## config.mk

```make
export PLATFORM = ihp-sg13g2
export DESIGN_NAME = norm_shifter
export DESIGN_NICKNAME = d
export VERILOG_FILES = /design/src/rtl/lzc_pkg.sv /design/src/rtl/nib_shift.sv /design/src/rtl/norm_shifter.sv
export SDC_FILE = /design/constraint.sdc
export NUM_CORES = 1
export LEC_CHECK = 0
export ABC_CLOCK_PERIOD_IN_PS = 2400
export BUFFER_PORTS_ARGS = -buffer_cell sg13g2_buf_2
export CORE_ASPECT_RATIO = 1.25
export CORE_MARGIN = 18
export CORE_UTILIZATION = 50
export CTS_CLUSTER_SIZE = 8
export DETAILED_ROUTE_END_ITERATION = 12
export GPL_TIMING_DRIVEN = 1
export PLACE_DENSITY = 0.72
export SLEW_MARGIN = 5
export SYNTH_ARGS = -nofsm -noshare
export SYNTH_HDL_FRONTEND = slang
export SYNTH_HIERARCHICAL = 1
export SYNTH_SLANG_ARGS = --single-unit
```

## constraint.sdc

```tcl
create_clock -name i_clk -period 2.4 [get_ports i_clk]
set_input_delay 0.36 -clock i_clk [delete_from_list [all_inputs] [get_ports i_clk]]
set_output_delay 0.36 -clock i_clk [all_outputs]
set_load 0.005 [all_outputs]
```

## src/rtl/lzc_pkg.sv

```systemverilog
// Constants and stage-1 payload type shared by the leading-zero counter and the
// normalizing shifter.
package lzc_pkg;

    localparam int unsigned DW  = 32;
    localparam int unsigned CW  = 5;
    localparam int unsigned NCW = 3;

    typedef struct packed {
        logic [DW-1:0] data;
        logic [1:0]    bits;
        logic          zero;
    } s1_payload_t;

endpackage

```

## src/rtl/nib_shift.sv

```systemverilog
// Combinational left shift by a whole number of nibbles (0..28 bits), zero-filled.
module nib_shift
    import lzc_pkg::*;
#(
    parameter int unsigned DW = lzc_pkg::DW
) (
    input  logic [DW-1:0]  data,
    input  logic [NCW-1:0] sel,
    output logic [DW-1:0]  shifted
);

    always_comb begin
        shifted = data << {sel, 2'b00};
    end

endmodule

```

## src/rtl/norm_shifter.sv

```systemverilog
// Two-stage normalizing left shifter: nibble shift in stage 1, bit shift in
// stage 2, with valid/ready handshaking on both sides.
module norm_shifter
    import lzc_pkg::*;
#(
    parameter int unsigned DW = lzc_pkg::DW,
    parameter int unsigned CW = lzc_pkg::CW
) (
    input  logic          i_clk,
    input  logic          i_rst,
    input  logic          i_valid,
    output logic          o_ready,
    input  logic [DW-1:0] i_data,
    input  logic [CW-1:0] i_nlz,
    input  logic          i_all_zero,
    output logic          o_valid,
    input  logic          i_ready,
    output logic [DW-1:0] o_data,
    output logic          o_zero,
    output logic          o_err
);

    logic          s1_valid;
    s1_payload_t   s1_q;
    logic          s2_valid;
    logic [DW-1:0] s2_data;
    logic          s2_zero;

    logic          s1_adv;
    logic          s2_adv;
    logic [DW-1:0] nib_out;

    nib_shift #(.DW(DW)) u_nib_shift (
        .data    (i_data),
        .sel     (i_nlz[CW-1:2]),
        .shifted (nib_out)
    );

    always_comb begin
        s2_adv  = !s2_valid || i_ready;
        s1_adv  = !s1_valid || s2_adv;
        o_ready = s1_adv;
    end

    // All-zero operands are forced to zero here so a bogus count cannot leak data.
    always_ff @(posedge i_clk) begin
        if (i_rst) begin
            s1_valid <= 1'b0;
            s1_q     <= '0;
        end else if (s1_adv) begin
            s1_valid     <= i_valid;
            s1_q.data    <= i_all_zero ? '0 : nib_out;
            s1_q.bits    <= i_nlz[1:0];
            s1_q.zero    <= i_all_zero;
        end
    end

    always_ff @(posedge i_clk) begin
        if (i_rst) begin
            s2_valid <= 1'b0;
            s2_data  <= '0;
            s2_zero  <= 1'b0;
        end else if (s2_adv) begin
            s2_valid <= s1_valid;
            s2_data  <= s1_q.data << s1_q.bits;
            s2_zero  <= s1_q.zero;
        end
    end

    always_comb begin
        o_valid = s2_valid;
        o_data  = s2_data;
        o_zero  = s2_zero;
        o_err   = s2_valid && !s2_zero && !s2_data[DW-1];
    end

endmodule
```

==> results of run 1 <==
[worst max-delay path, cell delays in order]
cell	delay, ns
buf_2	0.08
buf_1	0.17
buf_1	0.18
buf_1	0.20
mux2_1	0.21
a22oi_1	0.10
nand2_1	0.09
nand3b_1	0.06
a21oi_1	0.06
[final timing paths]
check | end | slack [ns] | cells past startpoint
worst min-delay path | s1_valid | 0.23 | 3
worst max register to register | o_data[6] | 1.12 | 5
worst max-delay path | s1_q[33] | 1.06 | 9
worst min register to register | o_data[1] | 0.29 | 2
[power breakdown]
group / internal [W] / switching (W)
logic: 0.000140 / 0.000162
clock network: 0.00101 / 0.000402
registers: 0.00163 / 0.0000178
[final cells by class]
type	instances	area (um^2)	area share [%]
Timing Repair Buffer	150	1230	11.8
Sequential cell	70	3430	33.0
Inverter	4	21.8	0.209
Clock buffer	17	749	7.21
Multi-Input combinational cell	395	4410	42.4
Clock inverter	10	54.4	0.523
Tie cell	70	508	4.89
[metrics by stage]
stage                     util [%]  hold slack [ns]  setup slack, ns  instances
after floorplan                  -            0.278             1.32        595
after global placement        56.6            0.282            0.849        689
after detailed placement      56.6            0.290            0.774        689
after CTS                     61.3            0.217             1.04        716
after global routing          61.3            0.225            0.985        716
final                         61.3            0.235             1.06        716
[layer usage]
layer	GRT usage, %	vias up	part of all wire [%]
Metal4	0.710	0	6.4
Metal3	12.9	148	43
Metal2	21.7	2000	50
Metal5	0	-	0
Metal1	-	2266	-
[sequential cells by signal, indices dropped and copies added (netlist names)]
name and cells:
o_data 32, o_valid 1, s1_valid 1, s1_q 35, o_zero 1
[cells by family (layout without fill, tap and decap cells)]
group | Yosys count | after routing | share of synthesized area [%]
and+or+nand+nor | 262 | 262 | 29.5
buffers and inverters | 60 | 181 | 10.8
other | 1 | 70 | 0.0826
DFF | 70 | 70 | 39.0
AOI/OAI and AO/OA | 73 | 73 | 8.17
muxes | 60 | 60 | 12.5
[placed cells by master (no fill, tap or decap), drive strengths merged]
| master | instances |
|---|---|
| a21oi | 43 |
| a221oi | 4 |
| a22oi | 19 |
| and2 | 12 |
| buf | 167 |
| dfrbpq | 70 |
| inv | 14 |
| mux2 | 60 |
| nand2 | 18 |
| nand2b | 6 |
| nand3 | 126 |
| nand3b | 69 |
| nor2 | 18 |
| nor2b | 7 |
| nor3 | 6 |
| o21ai | 7 |
| tiehi | 70 |
==> results.sh, run 1 <==
export IMPL_postCtsSetupRepairBufs=0
export IMPL_cap_violations=0
export IMPL_finalWeightedCongestion=0.580
export IMPL_route_metal4_wl_um=1120
export IMPL_hold_violations=0
export IMPL_violations="fanout limit"
export IMPL_drtIter0Drc=248
export IMPL_viasPerCell=6.16
export IMPL_synth_cells=526
export IMPL_drc=0
export IMPL_wl_metal3_um=7530
export IMPL_synth_top_area_share_pct=39.0
export IMPL_yosysWarnings=4
export IMPL_slew_viol_final=0
export IMPL_cp_start_kind="primary input"
export IMPL_first_global_vias=4572
export IMPL_cts_sinks=70
export IMPL_num_tap_cells=0
export IMPL_r2r_start="s1_q[1]"
export IMPL_clkLatencyLatePin_ns=0.29
export IMPL_tightestPinTransition_ns=0.358
export IMPL_drv_fanout=1
export IMPL_synthTopCellsByArea="dfrbpq_1 39%, nand3_1 13%, mux2_1 12%, nand3b_1 10%, a21oi_1 4.4%"
export IMPL_detailed_place_hpwl_um=14200
export IMPL_cts_resized=0
export IMPL_post_dp_cell_area_um2=9590
export IMPL_slew_headroom_pct=85.7
export IMPL_drt_total_wl_um=17500
export IMPL_die_w_um=155
export IMPL_grt_max_degree=17
export IMPL_grt_pass1_wl_um=28000
export IMPL_final_period_minus_worst_setup_slack_ns=1.34
export IMPL_postSynthAreaPerCell_um2=16.7
export IMPL_antenna_left=0
export IMPL_nets=750
export IMPL_drive_gt1_share_pct=14.8
export IMPL_synthesis_area_um2=8790
export IMPL_period_share_pct=55.7
export IMPL_n_antenna_cell=0
export IMPL_antenna_found_initial=0
export IMPL_ys_ff_latch=70
export IMPL_cts_made_buffers=17
export IMPL_min_from="i_valid"
export IMPL_synth_distinct_cells=25
export IMPL_synth_ff_type="dfrbpq_1"
export IMPL_yosysSeqAreaShare_pct=39.0
export IMPL_crit_path_max_fanout=8
export IMPL_final_area_um2=10400
export IMPL_vdd_drop_max_mv=5.12
export IMPL_skew_ns=0.00676
export IMPL_fmax_ghz=0.747
export IMPL_p_leak_nw=465
export IMPL_dieArea_um2=28500
export IMPL_syn_to_final_growth_pct=18.3
export IMPL_ioPinCount=78
export IMPL_final_setup_tns_ns=0
export IMPL_overflow=0
export IMPL_hold_class="in -> reg"
export IMPL_yosysTopAreaCell="dfrbpq_1"
export IMPL_startpoint="i_nlz[2]"
export IMPL_first_pass_iters=5
export IMPL_clockBufferDepth=2
export IMPL_total_power_w=0.00336
export IMPL_rsz0062_at_grt="false"
export IMPL_arrival_ns=1.51
export IMPL_p_per_area_nw_per_um2=323
export IMPL_status="finished with violations"
export IMPL_wl_metal2_um=8800
export IMPL_yosysMostFrequentCell="nand3_1"
export IMPL_num_rows=38
export IMPL_fillers=909
export IMPL_cts_root_buf="buf_8"
export IMPL_wl_per_cell_um=24.4
export IMPL_worstSetupEndpointType="flip-flop"
export IMPL_initial_core_util_pct=51.8
export IMPL_htreeDepth=4
export IMPL_ys_top_cells_by_count="126 x nand3_1, 70 x dfrbpq_1, 69 x nand3b_1"
export IMPL_die_h_um=184
export IMPL_num_vias=4414
export IMPL_hold_buffers=0
export IMPL_cts_tree="done"
export IMPL_required_ns=2.57
export IMPL_clk_pin_slew_ns=0.03
export IMPL_port_buffers=77
export IMPL_coreArea_um2=17000
export IMPL_crit_type="in -> reg"
export IMPL_setup_viol=0
export IMPL_track_usage_pct=8.52
(Power assumes the default switching activity.)
==> run 2: changes to the inputs <==
--- a/config.mk
+++ b/config.mk
@@ -5,7 +5,7 @@
 export SDC_FILE = /design/constraint.sdc
 export NUM_CORES = 1
 export LEC_CHECK = 0
-export ABC_CLOCK_PERIOD_IN_PS = 2400
+export ABC_CLOCK_PERIOD_IN_PS = 1200
 export BUFFER_PORTS_ARGS = -buffer_cell sg13g2_buf_2
 export CORE_ASPECT_RATIO = 1.25
 export CORE_MARGIN = 18
@@ -13,7 +13,7 @@
 export CTS_CLUSTER_SIZE = 8
 export DETAILED_ROUTE_END_ITERATION = 12
 export GPL_TIMING_DRIVEN = 1
-export PLACE_DENSITY = 0.72
+export PLACE_DENSITY = 0.75
 export SLEW_MARGIN = 5
 export SYNTH_ARGS = -nofsm -noshare
 export SYNTH_HDL_FRONTEND = slang
==> constraint.sdc (replaced) <==
create_clock -name i_clk -period 1.2 [get_ports i_clk]
set_input_delay 0.18 -clock i_clk [delete_from_list [all_inputs] [get_ports i_clk]]
set_output_delay 0.18 -clock i_clk [all_outputs]
set_load 0.005 [all_outputs]
==> run 2 against run 1 <==
- the flow still finishes with violations (fanout limit)
- core utilization grew 1.3 points
- register-to-register slack got worse by 0.95 ns
- clock power up 100%
- design area up 2.2%
- wire length increased by 0.98%
- worst setup slack got worse by 0.97 ns
- critical path depth decreased by 5
- flip-flop and latch count is the same
- hold slack got worse by 0.18 ns
- sequential power grew 99%
==> results.sh, run 2 (synthesis results as in run 1) <==
export IMPL_status="finished with violations"
export IMPL_violations="fanout limit"
export IMPL_port_buffers=77
export IMPL_top_register="s1_q"
export IMPL_fillers=896
export IMPL_final_period_minus_worst_setup_slack_ns=1.11
export IMPL_num_vias=4469
export IMPL_viasPerCell=6.17
export IMPL_crit_type="reg -> out"
export IMPL_ioPinCount=78
export IMPL_syn_to_final_growth_pct=20.9
export IMPL_grt_max_degree=17
export IMPL_coreArea_um2=17000
export IMPL_drive_gt1_share_pct=16.9
export IMPL_post_dp_cell_area_um2=9820
export IMPL_period_share_pct=92.7
export IMPL_dieArea_um2=28500
export IMPL_hold_class="in -> reg"
export IMPL_n_antenna_cell=0
export IMPL_layout_commonest_cell="nand3_1"
export IMPL_first_global_vias=4525
export IMPL_arrival_ns=0.93
export IMPL_antenna_found_initial=0
export IMPL_fin_cells=724
export IMPL_required_ns=1.02
export IMPL_worstSetupEndpointType="output pin"
export IMPL_finalWeightedCongestion=0.575
export IMPL_p_leak_nw=459
export IMPL_fmax_ghz=0.899
export IMPL_cts_root_buf="buf_8"
export IMPL_overflow=0
export IMPL_wl_per_cell_um=24.3
export IMPL_cp_start_kind="flip-flop"
export IMPL_drv_fanout=1
export IMPL_final_core_util_pct=62.7
export IMPL_place_inst=697
export IMPL_whs_ns=0.0501
export IMPL_die_h_um=184
export IMPL_cts_tree="done"
export IMPL_rsz0062_at_grt="false"
export IMPL_num_rows=38
export IMPL_crit_path_max_fanout=7
export IMPL_track_usage_pct=8.65
export IMPL_largest_register_ffs=35
export IMPL_die_w_um=155
export IMPL_skew_ns=0.00629
export IMPL_final_area_um2=10600
export IMPL_final_setup_tns_ns=0
export IMPL_num_tap_cells=0
export IMPL_grt_use_metal2_pct=22.7
export IMPL_cap_violations=0
export IMPL_hold_buffers=0
export IMPL_drt_total_wl_um=17600
export IMPL_slew_viol_final=0
export IMPL_slew_headroom_pct=91.7
export IMPL_cts_sinks=70
export IMPL_tightestPinTransition_ns=0.207
export IMPL_nets=758
export IMPL_top_usage_layer="Metal2"
export IMPL_htreeDepth=4
export IMPL_first_pass_iters=5
export IMPL_initial_core_util_pct=51.8
export IMPL_setup_viol=0
export IMPL_grt_use_metal4_pct=0.565
export IMPL_vdd_drop_max_mv=16.1
export IMPL_drc=0
export IMPL_clockBufferDepth=2
export IMPL_p_per_area_nw_per_um2=636
export IMPL_antenna_left=0
export IMPL_cts_made_buffers=17
export IMPL_grt_pass1_wl_um=28400
export IMPL_clk_pin_slew_ns=0.03
export IMPL_drtIter0Drc=330
export IMPL_hold_violations=0
export IMPL_global_route_usage_metal3_pct=12.7
export IMPL_detailed_place_hpwl_um=14200
export IMPL_final_cell_mix="126 x nand3_1, 82 x buf_2, 70 x tiehi, 69 x nand3b_1, 69 x dfrbpq_1"
export IMPL_clkLatencyLatePin_ns=0.30
## run 2: through the flow
step | worst slack [ns] | power [W]
after floorplan | 0.296 | 0.00378
after global placement | 0.0808 | 0.00392
after detailed placement | 0.0107 | 0.00394
after CTS | 0.0268 | 0.00679
after global routing | 0.0208 | 0.00698
final | 0.0873 | 0.00676
## run 2: area by class of cell
class	instances	area, um^2	share of cell area, %
multi-input cells	395	4410	41.5
clock buffers	17	749	7.05
repair buffers	158	1460	13.7
clock inverters	10	54.4	0.512
inverters	4	21.8	0.205
tie cells	70	508	4.78
flip-flops and latches	70	3430	32.3
## run 2: routing by layer
layer | routed length [um] | part of all wire (%)
Metal5 | 0 | 0
Metal4 | 1100 | 6.2
Metal3 | 7450 | 42
Metal2 | 9070 | 51
## run 2: worst max-delay path: stages, from the launching register on
cell	delay, ns
dfrbpq_2	0.20
nand3b_1	0.12
buf_8	0.11
buf_1	0.10
buf_2	0.09
## run 2: path summary, 6_finish.rpt
| kind | cells after the start | startpoint | slack, ns | to |
|---|---|---|---|---|
| max | 4 | o_valid | 0.09 | o_ready |
| min | 3 | i_valid | 0.05 | s1_valid |
| max reg2reg | 5 | o_valid | 0.17 | s1_q[23] |
| min reg2reg | 2 | o_data[1] | 0.29 | o_data[1] |
## run 2: power breakdown
group	total (W)	switching [W]	internal (W)
logic	0.000633	0.000327	0.000306
clock network	0.00284	0.000821	0.00202
registers	0.00329	0.0000350	0.00326
## run 2: repair_timing
action                     CTS  global route
setup endpoints to repair    0             1
setup buffers                0             0
gates resized for setup      0             1
hold endpoints to repair     0             0
